--- config.mk ---
export PLATFORM = asap7
export DESIGN_NAME = mp_add_seq
export DESIGN_NICKNAME = d
export VERILOG_FILES = /design/src/rtl/mp_add_seq.sv
export SDC_FILE = /design/constraint.sdc
export NUM_CORES = 1
export LEC_CHECK = 0
export BUFFER_PORTS_ARGS = -buffer_cell BUFx3_ASAP7_75t_R
export CORE_UTILIZATION = 45
export CORNER = WC
export DETAILED_ROUTE_END_ITERATION = 8
export HOLD_SLACK_MARGIN = 15.0
export PLACE_DENSITY_LB_ADDON = 0.1
export SYNTH_ARGS = -nofsm -noshare
export SYNTH_HDL_FRONTEND = slang
export SYNTH_SLANG_ARGS = --single-unit
--- constraint.sdc ---
# times in ps, capacitances in fF
create_clock -name clk -period 725 [get_ports clk]
set_clock_uncertainty 15 [all_clocks]
set_input_delay 145 -clock clk [delete_from_list [all_inputs] [get_ports clk]]
set_output_delay 145 -clock clk [all_outputs]
set_load 0.5 [all_outputs]
--- src/rtl/mp_add_seq.sv ---
// -----------------------------------------------------------------------------
// mp_add_seq
//
// Multi-precision add sequencer. Operand words stream in least-significant
// word first. Each word is summed by an internal full_adder, and the carry is
// chained from one word to the next. Every result word is registered into a
// one-deep output stage that has its own valid/ready handshake.
//
// Ports
//   clk, rst_n          : clock (rising edge) and async active-low reset
//   in_valid / in_ready : upstream handshake; a beat is taken on valid&&ready
//   in_a, in_b          : operand words (WIDTH bits)
//   in_cin              : carry-in, used only on a first beat
//   in_first, in_last   : beat is least / most significant word of an op
//   out_valid/out_ready : downstream handshake for the result word
//   out_sum, out_cout   : result word and its carry-out
//   out_last            : copy of in_last for this word
//   out_idx             : word index within the op, saturating at 255
//   err                 : sticky protocol-error flag, cleared only by reset
// -----------------------------------------------------------------------------

// Plain WIDTH-bit adder with carry in and out.
module full_adder #(
  parameter int WIDTH = 8
) (
  input  logic [WIDTH-1:0] a,
  input  logic [WIDTH-1:0] b,
  input  logic             cin,
  output logic [WIDTH-1:0] sum,
  output logic             cout
);
  assign {cout, sum} = {1'b0, a} + {1'b0, b} + {{WIDTH{1'b0}}, cin};
endmodule

module mp_add_seq #(
  parameter int WIDTH = 8
) (
  input  logic             clk,
  input  logic             rst_n,
  input  logic             in_valid,
  output logic             in_ready,
  input  logic [WIDTH-1:0] in_a,
  input  logic [WIDTH-1:0] in_b,
  input  logic             in_cin,
  input  logic             in_first,
  input  logic             in_last,
  output logic             out_valid,
  input  logic             out_ready,
  output logic [WIDTH-1:0] out_sum,
  output logic             out_cout,
  output logic             out_last,
  output logic [7:0]       out_idx,
  output logic             err
);

  typedef enum logic {
    IDLE = 1'b0,
    BUSY = 1'b1
  } state_t;

  state_t           state_q;
  logic             carry_q;
  logic             out_valid_q;
  logic [WIDTH-1:0] out_sum_q;
  logic             out_cout_q;
  logic             out_last_q;
  logic [7:0]       out_idx_q;
  logic             err_q;

  logic             accept;
  logic             first_beat;
  logic             proto_err;
  logic             adder_cin;
  logic [WIDTH-1:0] adder_sum;
  logic             adder_cout;
  logic [7:0]       idx_d;

  // The output stage can take a new word whenever it is empty or being drained
  // this cycle. Nothing here depends on in_valid.
  assign in_ready = !out_valid_q || out_ready;
  assign accept   = in_valid && in_ready;

  // A beat that arrives in IDLE always starts a new operation, even without
  // in_first. This keeps the block recoverable after a missing first marker.
  assign first_beat = in_first || (state_q == IDLE);

  // Error cases: a first marker inside an open op, or a missing first marker
  // when no op is open.
  assign proto_err = (in_first && (state_q == BUSY)) ||
                     (!in_first && (state_q == IDLE));

  assign adder_cin = first_beat ? in_cin : carry_q;

  assign idx_d = first_beat             ? 8'd0 :
                 (out_idx_q == 8'hFF)   ? 8'hFF :
                                          out_idx_q + 8'd1;

  full_adder #(.WIDTH(WIDTH)) u_adder (
    .a    (in_a),
    .b    (in_b),
    .cin  (adder_cin),
    .sum  (adder_sum),
    .cout (adder_cout)
  );

  always_ff @(posedge clk or negedge rst_n) begin
    if (!rst_n) begin
      state_q     <= IDLE;
      carry_q     <= 1'b0;
      out_valid_q <= 1'b0;
      out_sum_q   <= '0;
      out_cout_q  <= 1'b0;
      out_last_q  <= 1'b0;
      out_idx_q   <= 8'd0;
      err_q       <= 1'b0;
    end else begin
      if (accept) begin
        out_valid_q <= 1'b1;
        out_sum_q   <= adder_sum;
        out_cout_q  <= adder_cout;
        out_last_q  <= in_last;
        out_idx_q   <= idx_d;
        // The final carry leaves only on out_cout; it must not leak into
        // the next operation.
        carry_q     <= in_last ? 1'b0 : adder_cout;
        state_q     <= in_last ? IDLE : BUSY;
        if (proto_err) begin
          err_q <= 1'b1;
        end
      end else if (out_ready) begin
        out_valid_q <= 1'b0;
      end
    end
  end

  assign out_valid = out_valid_q;
  assign out_sum   = out_sum_q;
  assign out_cout  = out_cout_q;
  assign out_last  = out_last_q;
  assign out_idx   = out_idx_q;
  assign err       = err_q;

endmodule
== Yosys cells after proc, flatten, opt, wreduce, memory -nomap -nowiden ==
Cells that the tools add are included.

* Add/sub/neg operators: 3
* Equality and inequality tests: 1
* Multiplexer cells: 7
* Bitwise gates (word level): 1
* Reduce and logical (&&, ||, !) cells: 10

{| class="wikitable"
|+ Operators by type and width
! kind !! number
|-
| $mux 8 || 2
|-
| $add 8x8->9 || 1
|-
| $add 9x1->9 || 1
|-
| $add 8x1->8 const B || 1
|-
| $eq 8x8->1 const B || 1
|-
| $mux 1 || 5
|-
| $logic_and 1x1->1 || 3
|-
| $logic_or 1x1->1 || 3
|-
| $logic_not 1->1 || 2
|-
| $reduce_and 2->1 || 1
|-
| $reduce_bool 2->1 || 1
|-
| $not 1->1 || 1
|}

* Bits in registers: 22
* Input bits: 23
* Output and inout port bits: 21
* Logic and storage cells: 30

== Depth between registers and ports, before layout ==
Gate-level depths: netlist of run 1.

* Depth in word-level cells: 5
* Depth in mapped cells: 13
* Depth with buffers taken out: 11

== Cells and area by module ==
A second synthesis of run 1 with hierarchy kept.

* Cell total of the unflattened synthesis: 161
* Area, all modules: 21.855 um2

{| class="wikitable"
|+ By module, submodules not included
! module !! times used !! cells each !! area an instance (um2) !! seq. area each (um2)
|-
| mp_add_seq || 1 || 115 || 16.257 || 8.340
|-
| full_adder || 1 || 46 || 5.599 || 0.000
|}

== Worst setup path before layout of run 1 ==
Ideal clock, no wire load.

* Path type: input -> register
* Start: input port in_first
* End: register carry_q
* Data arrival time: 614.4 ps
* Data required time: 699.1 ps
* Slack: 84.7 ps
* Stages: 13
* Cells stage by stage: OR2x2 BUFx2 NOR2x1 AO21x1 FAx1 INVx1 FAx1 INVx1 MAJx2 OA211x2 OR3x1 AO32x1 BUFx3

* Longest elaborated chain between the ends: 4

{| class="wikitable"
|+ Ends and longest elaborated chain
! element !! line !! RTL
|-
| start, declared || 45 || <nowiki>input logic in_first,</nowiki>
|-
| $logic_or 1x1->1 || 85 || <nowiki>assign first_beat = in_first || (state_q == IDLE);</nowiki>
|-
| $mux 1 || 92 || <nowiki>assign adder_cin = first_beat ? in_cin : carry_q;</nowiki>
|-
| $add 9x1->9 || 32 || <nowiki>assign {cout, sum} = {1'b0, a} + {1'b0, b} + {{WIDTH{1'b0}}, cin};</nowiki>
|-
| $mux 1 || 125 || <nowiki>carry_q <= in_last ? 1'b0 : adder_cout;</nowiki>
|-
| end signal, assigned || 125 ||
|-
| end, declared || 62 || <nowiki>logic carry_q;</nowiki>
|}

Every way passes these cells.
A chain may end at the register's enable or synchronous reset.

== Worst setup path after layout of run 1 ==
* Start: register state_q
* End: register carry_q

* Longest elaborated chain between the ends: 5

{| class="wikitable"
|+ Ends and longest elaborated chain
! element !! line !! RTL
|-
| start, declared || 61 || <nowiki>state_t state_q;</nowiki>
|-
| start signal, assigned || 126 || <nowiki>state_q <= in_last ? IDLE : BUSY;</nowiki>
|-
| $not 1->1 || 85 ||
|-
| $logic_or 1x1->1 || 85 ||
|-
| $mux 1 || 92 ||
|-
| $add 9x1->9 || 32 ||
|-
| $mux 1 || 125 ||
|}

Every way passes these cells.

==> results of run 1 <==
-- state kept, by name, summed over array words and instances (netlist names) --
| signal | flops |
|---|---|
| carry_q | 1 |
| err | 1 |
| out_cout | 1 |
| out_idx | 8 |
| out_last | 1 |
| out_sum | 8 |
| out_valid | 1 |
| state_q | 1 |
-- logic make-up after synthesis --
logic type | count (synthesis) | synth area share, %
flops | 22 | 37.6
compound gates | 38 | 19.1
buf+inv | 37 | 9.19
fa+ha+maj | 8 | 5.38
simple gates | 49 | 20.6
xor+xnor | 11 | 7.94
other cells | 1 | 0.197
-- cell type report --
| cell class | instances | area (µm²) |
|---|---|---|
| tap | 50 | 1.46 |
| timing repair buffer | 43 | 3.76 |
| multi-input combinational | 106 | 11.8 |
| sequential | 22 | 8.34 |
| fill | 277 | 19.2 |
| inverter | 27 | 1.18 |
| tie | 22 | 0.962 |
| clock buffer | 3 | 0.219 |
| clock inverter | 1 | 0.0729 |
-- critical path, delay by kind of cell, from the launching register on --
kind / cells / cell delay, ps
simple gates: 3 / 127
buf+inv: 2 / 56
fa+ha+maj: 3 / 136
compound gates: 3 / 140
flops: 1 / 113
-- worst max path at each step --
| stage | from | end | slack [ps] | cells past startpoint |
|---|---|---|---|---|
| after detailed placement | in_first | carry_q$_DFFE_PN0P_ | 82 | 12 |
| after global routing | state_q$_DFFE_PN0P_ | carry_q$_DFFE_PN0P_ | 119 | 11 |
| final | state_q$_DFFE_PN0P_ | carry_q$_DFFE_PN0P_ | 141 | 11 |
| after floorplan | in_first | carry_q$_DFFE_PN0P_ | 85 | 13 |
| after global placement | in_first | carry_q$_DFFE_PN0P_ | 89 | 12 |
| after CTS | state_q$_DFFE_PN0P_ | carry_q$_DFFE_PN0P_ | 137 | 11 |
-- metal layers --
metal / up-vias / wire length, µm / track usage [%]
M5: 0 / 25 / 3.38
M3: 78 / 201 / 13.5
M2: 829 / 131 / 12.9
M4: 24 / 35 / 1.88
M1: 627 / - / -
M6: 0 / 0 / 0
M7: - / 0 / 0
-- per-stage QoR --
stage               setup slack, ps  instance area [µm²]  total power (µW)  hold WS (ps)
CTS                             137                 27.8              71.4          52.8
floorplan                      84.7                 23.1              49.4          73.5
global route                    119                 27.8              73.6          53.2
global placement               89.4                 27.5              58.6          76.6
detailed placement             81.9                 27.5              58.9          78.2
finish                          141                 27.8              70.8          52.7
-- report_power, final --
| group | internal (µW) | switching (µW) |
|---|---|---|
| Clock | 3.85 | 8.99 |
| Combinational | 17.0 | 12.6 |
| Sequential | 26.2 | 1.89 |
-- placed cells by master, fill, tap and decap left out, types with 3 or more instances in the layout --
cell,netlist,routed
NAND2x1,10,10
XOR2x2,6,6
OR2x2,7,7
DFFASRHQNx1,22,22
INVx1,27,27
BUFx2,5,3
AND3x1,3,3
OR3x1,8,8
AND2x2,12,12
XNOR2x2,5,5
NOR2x1,3,3
OA21x2,8,8
OA211x2,7,7
TIEHIx1,1,22
MAJx2,6,6
BUFx3,4,43
AO21x1,13,13
==> impl_metrics.ini, run 1 <==
[outcome]
outcome = finished, final reports clean

[route]
via_count = 1558
drt-pass1-iter-count = 2
route.detailed.drc = 0
drt-total-wl_um = 393
ant_nets = 0
drt-initial-drc-count = 27
post_drt_via_cell_ratio = 5.69
wl_per_cell_um = 1.43

[floorplanning]
ios = 44
initial_core_util_pct = 47.2
core_region_area_um2 = 47.0
dieWidth_um = 9.02
dieArea_um2 = 81.4
num_rows = 25
die_height_um = 9.02

[critical_path]
crit_path_start_kind = register
reg2regPathDepth = 11
cp-end-kind = register
cp_max_fo = 6
cpPeakStageDelay_ps = 113
arrival_ps = 647
r2r-start = state_q$_DFFE_PN0P_
crit_type = reg -> reg
rrSetupSlack_ps = 141
critPathRequiredTime_ps = 788
reg2reg_to = carry_q$_DFFE_PN0P_
crit_slowest_cell = DFFASRHQNx1
crit_chain = OR2x2 -> NOR2x1 -> AO21x1 -> FAx1 -> INVx1 -> FAx1 -> INVx1 -> MAJx2 -> OA211x2 -> OR3x1 -> AO32x1

[yosys]
synthArstFlopShare_pct = 100
yosysWarnings = 1
synth_area_leaders = DFFASRHQNx1, INVx1, AO21x1
yosysMostFrequentCell = INVx1
synth_top_area_share_pct = 37.6
ys.flop_type = DFFASRHQNx1
yosysSeqAreaShare_pct = 37.6
synth_area_per_cell_um2 = 0.134
synthesis.area_um2 = 22.2
yosysTopAreaCell = DFFASRHQNx1
ys_seq_elements = 22
netlist_instances = 166
synth_cell_types = 31
yosys-top-cells-count = INVx1, DFFASRHQNx1, AO21x1, AND2x2, NAND2x1

[clock_network]
postCtsSetupRepairBufs = 0
ctsHoldBuffers = 0
cts.repair.resized = 0
cts.root.buffer_cell = BUFx2
cts_num_sinks = 22
htreeDepth = 1
cts_tree = built
cts_inserted_buffers = 3
path_clk_slew_ps = 62
insertion_delay_ps = 72
cts_buffer_depth = 2

[timing]
min_period_ps = 584
relSlewSlack_pct = 58.5
slew_violations = 0
worst_pin_slew_ps = 133
fmax_ghz = 1.71
min_period_over_period_pct = 80.6
rsz0062_at_grt = no
fin_setup_tns_ps = 0
hold_viol = 0
setup_viol = 0

[power_and_ir_drop]
leakagePower_uw = 0.281
vdd_ir_drop_max_mv = 0.636
power.density_nw_per_um2 = 2550

[cells_and_area]
antenna_cells = 0
nets = 250
final_layout_size_suffix_gt1_share_pct = 44.6
stdcell_count = 274
area_delta_synth_final_pct = 25.1
final_util_pct = 59.1

[min_path]
worstHoldPathType = in -> async

[global_route]
grt_overflow = 0
track_usage_pct = 6.49
grt_pass1_wl_um = 666
grt_pass1_vias = 1579
grt_max_degree = 23

[placed_design]
placed_cells = 270
place_congestion = 0.552
dp_hpwl_um = 325
io_buffers = 43

[flow_run]
cap_viol_max_count = 0
Note: power is estimated with default switching activity, not from simulation.
==> run 2, diff against run 1 <==
- ABC_AREA: default -> 1
- clock period: 725 -> 560 ps (I/O delays scaled with it)
==> run 2 against run 1 <==
Via count up 4.7%. Clock power up 26%. First-iteration DRC count up 15%. Clock-buffer cell count unchanged. Worst hold slack worse by 35 ps.
==> impl_metrics.ini, run 2 <==
[outcome]
outcome = finished, final reports clean

[clock_network]
cts_buffer_depth = 2
path_clk_slew_ps = 64
htreeDepth = 1
postCtsSetupRepairBufs = 0
insertion_delay_ps = 73
cts.root.buffer_cell = BUFx2
cts_inserted_buffers = 3
cts.repair.resized = 0
ctsHoldBuffers = 0
cts_num_sinks = 22
cts_tree = built

[cells_and_area]
final_layout_size_suffix_gt1_share_pct = 33.1
antenna_cells = 0
layout_commonest_cell = BUFx3
multi_input_area_um2 = 13.4
layout_common_cells = BUFx3, INVx1, DFFASRHQNx1, TIEHIx1, NOR2x1
final_area_um2 = 30.2
seq_area_um2 = 8.34
area_delta_synth_final_pct = 27.2
nets = 271
nFillCells = 315

[placed_design]
place_congestion = 0.524
dp_hpwl_um = 343
placed_area_um2 = 29.9
io_buffers = 43
dp_slack_ps = 21.8

[timing]
rsz0062_at_grt = no
setup_viol = 0
hold_viol = 0
layout_setup_ws_ps = 31.7
relSlewSlack_pct = 63.6
fin_setup_tns_ps = 0
fmax_ghz = 1.89
worst_pin_slew_ps = 116
min_period_ps = 528
slew_violations = 0
fin_hold_ws_ps = 18.0
min_period_over_period_pct = 94.3

[critical_path]
crit_chain = NOR2x1 -> NAND2x1 -> OA21x2 -> FAx1 -> INVx1 -> FAx1 -> INVx1 -> AND2x2 -> AOI21x1 -> XNOR2x1 -> AO21x1
cp.depth = 11
cpPeakStageDelay_ps = 125
cp-end-kind = register
crit_path_start_kind = register
cp_max_fo = 3
reg2regPathDepth = 11
critPathRequiredTime_ps = 589
crit_type = reg -> reg
crit_slowest_cell = DFFASRHQNx1
arrival_ps = 557
crit_family = flip-flops
crit_buf_inv = 2

[power_and_ir_drop]
power.density_nw_per_um2 = 3080
swShare_pct = 37.0
finalPower_uw = 93.1
p_switching_uw = 34.5
p_seq_share_pct = 39.8
comb_power_share_pct = 42.7
leakagePower_uw = 0.306
clockPowerShare_pct = 17.5
intPower_uw = 58.3
vdd_ir_drop_max_mv = 0.880

[floorplanning]
num_rows = 26
die_height_um = 9.26
dieWidth_um = 9.26
ios = 44
initial_core_util_pct = 47.1
dieArea_um2 = 85.7
core_region_area_um2 = 50.4

[route]
drt-pass1-iter-count = 3
route.detailed.drc = 0
via_count = 1631
wl_per_cell_um = 1.35
drt-initial-drc-count = 31
ant_nets = 0
drt-total-wl_um = 402
post_drt_via_cell_ratio = 5.49

[yosys]
synth_area_per_cell_um2 = 0.134
ys_seq_elements = 22
synth_area_leaders = DFFASRHQNx1, NOR2x1, AOI21x1
synthesis.area_um2 = 23.7
yosysMostFrequentCell = INVx1
synth_top_area_share_pct = 35.2
yosys-top-cells-count = INVx1, DFFASRHQNx1, NOR2x1, AO21x1, NAND2x1
yosysWarnings = 1
ys.flop_type = DFFASRHQNx1
netlist_instances = 177
yosysTopAreaCell = DFFASRHQNx1
yosysSeqAreaShare_pct = 35.2
synth_cell_types = 31
synthArstFlopShare_pct = 100

[global_route]
grt_pass1_wl_um = 698
grt_overflow = 0
grt_max_degree = 23
grt_pass1_vias = 1599
track_usage_pct = 6.12

[min_path]
worstHoldPathType = in -> async

[flow_run]
cap_viol_max_count = 0
run 2: logic make-up after synthesis:
logic type / share of synthesized area (%)
xor+xnor: 7.62
simple gates: 20.7
compound gates: 26.4
other cells: 0.184
buf+inv: 8.17
fa+ha+maj: 1.72
flops: 35.2
run 2: metal layers:
metal / global-route usage, % / routed length (µm) / vias to the layer above / share of wire [%]
M7: 0 / 0 / - / 0
M6: 0 / 0 / 0 / 0
M5: 2.12 / 15 / 0 / 3.7
M4: 1.89 / 24 / 22 / 6.0
M3: 12.1 / 199 / 72 / 50
M2: 13.7 / 163 / 871 / 41
M1: - / - / 666 / -
run 2: power by group through the flow:
stage,registers [µW],clock network (µW),logic (µW)
after global placement,37.8,0,39.9
after detailed placement,37.9,0,40.2
after floorplan,37.3,0,26.7
final,37.0,16.3,39.7
after CTS,37.1,16.5,40.2
after global routing,37.4,17.9,42.3
run 2: layout make-up:
class,count,share of cell area [%]
Multi-Input combinational cell,115,44.4
Sequential cell,22,27.6
Timing Repair Buffer,45,12.9
Inverter,37,5.85
Tap cell,52,5.02
Tie cell,22,3.19
Clock buffer,3,0.725
Clock inverter,1,0.242
run 2: final timing paths:
kind	to	slack (ps)	from
setup / recovery	out_sum[4]$_DFFE_PN0P_	32	state_q$_DFFE_PN0P_
max in group asynchronous	out_sum[4]$_DFFE_PN0P_	470	rst_n
hold / removal	out_idx[5]$_DFFE_PN0P_	18	rst_n
min in group clk	carry_q$_DFFE_PN0P_	27	in_last
setup reg to reg	out_sum[4]$_DFFE_PN0P_	32	state_q$_DFFE_PN0P_
hold reg to reg	out_cout$_DFFE_PN0P_	69	out_cout$_DFFE_PN0P_
run 2: stage by stage:
stage               util, %  instances
detailed placement     59.3        293
finish                 59.9        297
floorplan                 -        198
CTS                    59.9        297
global route           59.9        297
global placement       59.3        293
==> run 3, diff against run 2 <==
- CAP_MARGIN: default -> 20
- CELL_PAD_IN_SITES_DETAIL_PLACEMENT: default -> 2
- CELL_PAD_IN_SITES_GLOBAL_PLACEMENT: default -> 2
- CORE_UTILIZATION: 45 -> 35
- clock period: 560 -> 580 ps (I/O delays scaled with it)
==> run 3 against run 2 <==
Power down 4.8%. Clock power fell by 12%. First-iteration DRC count decreased by 6.5%. Die area is 22% higher. Routed wire length is 11% higher. Largest power group unchanged. Register-to-register slack improved by 20 ps. Sequential power down 4%. Largest cell class unchanged. Flip-flop and latch count did not move. Via count rose by 1.2%.
==> impl_metrics.ini, run 3 (same netlist as run 2, synthesis figures left out) <==
[timing]
relSlewSlack_pct = 61.3
fin_setup_tns_ps = 0
hold_viol = 0
worst_pin_slew_ps = 124
rsz0062_at_grt = no
slew_violations = 0
min_period_over_period_pct = 91.1
fin_hold_ws_ps = 26.3
setup_viol = 0
fmax_ghz = 1.89
min_period_ps = 528

[route]
drt-initial-drc-count = 29
ant_nets = 0
post_drt_via_cell_ratio = 5.43
route.detailed.drc = 0
drt-pass1-iter-count = 2
drt-total-wl_um = 448
wl_per_cell_um = 1.47
via_count = 1650

[placed_design]
placed_area_um2 = 30.1
io_buffers = 43
place_congestion = 0.499
dp_hpwl_um = 387

[cells_and_area]
layout_common_cells = BUFx3, INVx1, DFFASRHQNx1, TIEHIx1, NOR2x1
area_delta_synth_final_pct = 27.9
antenna_cells = 0
final_area_um2 = 30.3
nets = 271
nFillCells = 475
final_layout_size_suffix_gt1_share_pct = 32.8
layout_commonest_cell = BUFx3

[floorplanning]
die_height_um = 10.2
ios = 44
dieArea_um2 = 105
initial_core_util_pct = 35.9
num_rows = 30
dieWidth_um = 10.2
core_region_area_um2 = 66.0

[critical_path]
arrival_ps = 553
critPathRequiredTime_ps = 605
crit_type = reg -> reg
cp_max_fo = 3
crit_path_start_kind = register
cp-end-kind = register

[flow_run]
cap_viol_max_count = 0

[clock_network]
postCtsSetupRepairBufs = 0
cts_tree = built
cts_num_sinks = 22
insertion_delay_ps = 70
htreeDepth = 1
ctsHoldBuffers = 0
cts_buffer_depth = 2
path_clk_slew_ps = 56
cts.root.buffer_cell = BUFx2
cts.repair.resized = 0
cts_inserted_buffers = 3

[power_and_ir_drop]
power.density_nw_per_um2 = 2920
leakagePower_uw = 0.305
vdd_ir_drop_max_mv = 0.750

[global_route]
grt_overflow = 0
grt_pass1_vias = 1750
grt_pass1_wl_um = 764
track_usage_pct = 5.70
grt_max_degree = 23

[min_path]
worstHoldPathType = in -> async

[outcome]
outcome = finished, final reports clean
==> run 3: changes by cell type in the layout (fill, tap and decap cells not counted), sizes merged <==
| cell | previous run | this run |
|---|---|---|
| INV | 38 | 37 |
==> run 3: metal layers <==
layer / share of wire [%] / vias to the layer above / GRT usage [%] / routed length, µm
M7: 0 / - / 0 / 0
M4: 5.1 / 26 / 1.36 / 23
M1: - / 663 / - / -
M2: 34 / 902 / 10.7 / 153
M6: 0 / 0 / 0 / 0
M5: 6.5 / 0 / 2.63 / 29
M3: 54 / 59 / 12.8 / 241
==> run 3: area by class of cell <==
type | count | area [µm²] | area share, %
clock buffer | 3 | 0.219 | 0.721
timing repair buffer | 45 | 3.91 | 12.9
tie | 22 | 0.962 | 3.17
tap | 60 | 1.75 | 5.77
inverter | 37 | 1.76 | 5.81
sequential | 22 | 8.34 | 27.5
multi-input combinational | 115 | 13.4 | 44.2
==> run 3: worst paths after layout <==
path                                      start                      to  slack (ps)  depth (start not counted)
min in group clk                        in_last     carry_q$_DFFE_PN0P_          32                          2
max reg2reg                 state_q$_DFFE_PN0P_  out_sum[6]$_DFFE_PN0P_          52                         11
max in group asynchronous                 rst_n  out_sum[1]$_DFFE_PN0P_         486                          1
min reg2reg                out_cout$_DFFE_PN0P_    out_cout$_DFFE_PN0P_          70                          1
max                         state_q$_DFFE_PN0P_  out_sum[6]$_DFFE_PN0P_          52                         11
min                                       rst_n  out_idx[2]$_DFFE_PN0P_          26                          1
==> run 3: per-stage QoR <==
step | setup slack, ps | utilization (%) | instances | total power (µW)
detailed placement | 30.3 | 45.6 | 301 | 75.7
CTS | 44.6 | 45.9 | 304 | 89.6
floorplan | 65.8 | - | 198 | 61.8
finish | 51.8 | 45.9 | 304 | 88.6
global placement | 37.4 | 45.6 | 301 | 75.4
global route | 24.1 | 45.9 | 304 | 92.9
==> run 3: where the power goes <==
group,switching [µW],internal [µW],total (µW),leakage (µW)
registers,3.64,32.0,35.7,0.0486
logic,18.8,19.5,38.5,0.254
clock network,10.2,4.21,14.4,0.00283
total,32.6,55.7,88.6,0.305
==> run 3: worst max-delay path, cell delays in order, from the launching register on <==
cell	delay, ps
DFFASRHQNx1	123
NOR2x1	39
NAND2x1	18
OA21x2	30
FAx1	48
INVx1	33
FAx1	35
INVx1	34
NAND3x1	36
AOI21x1	30
XNOR2x1	37
OAI21x1	19
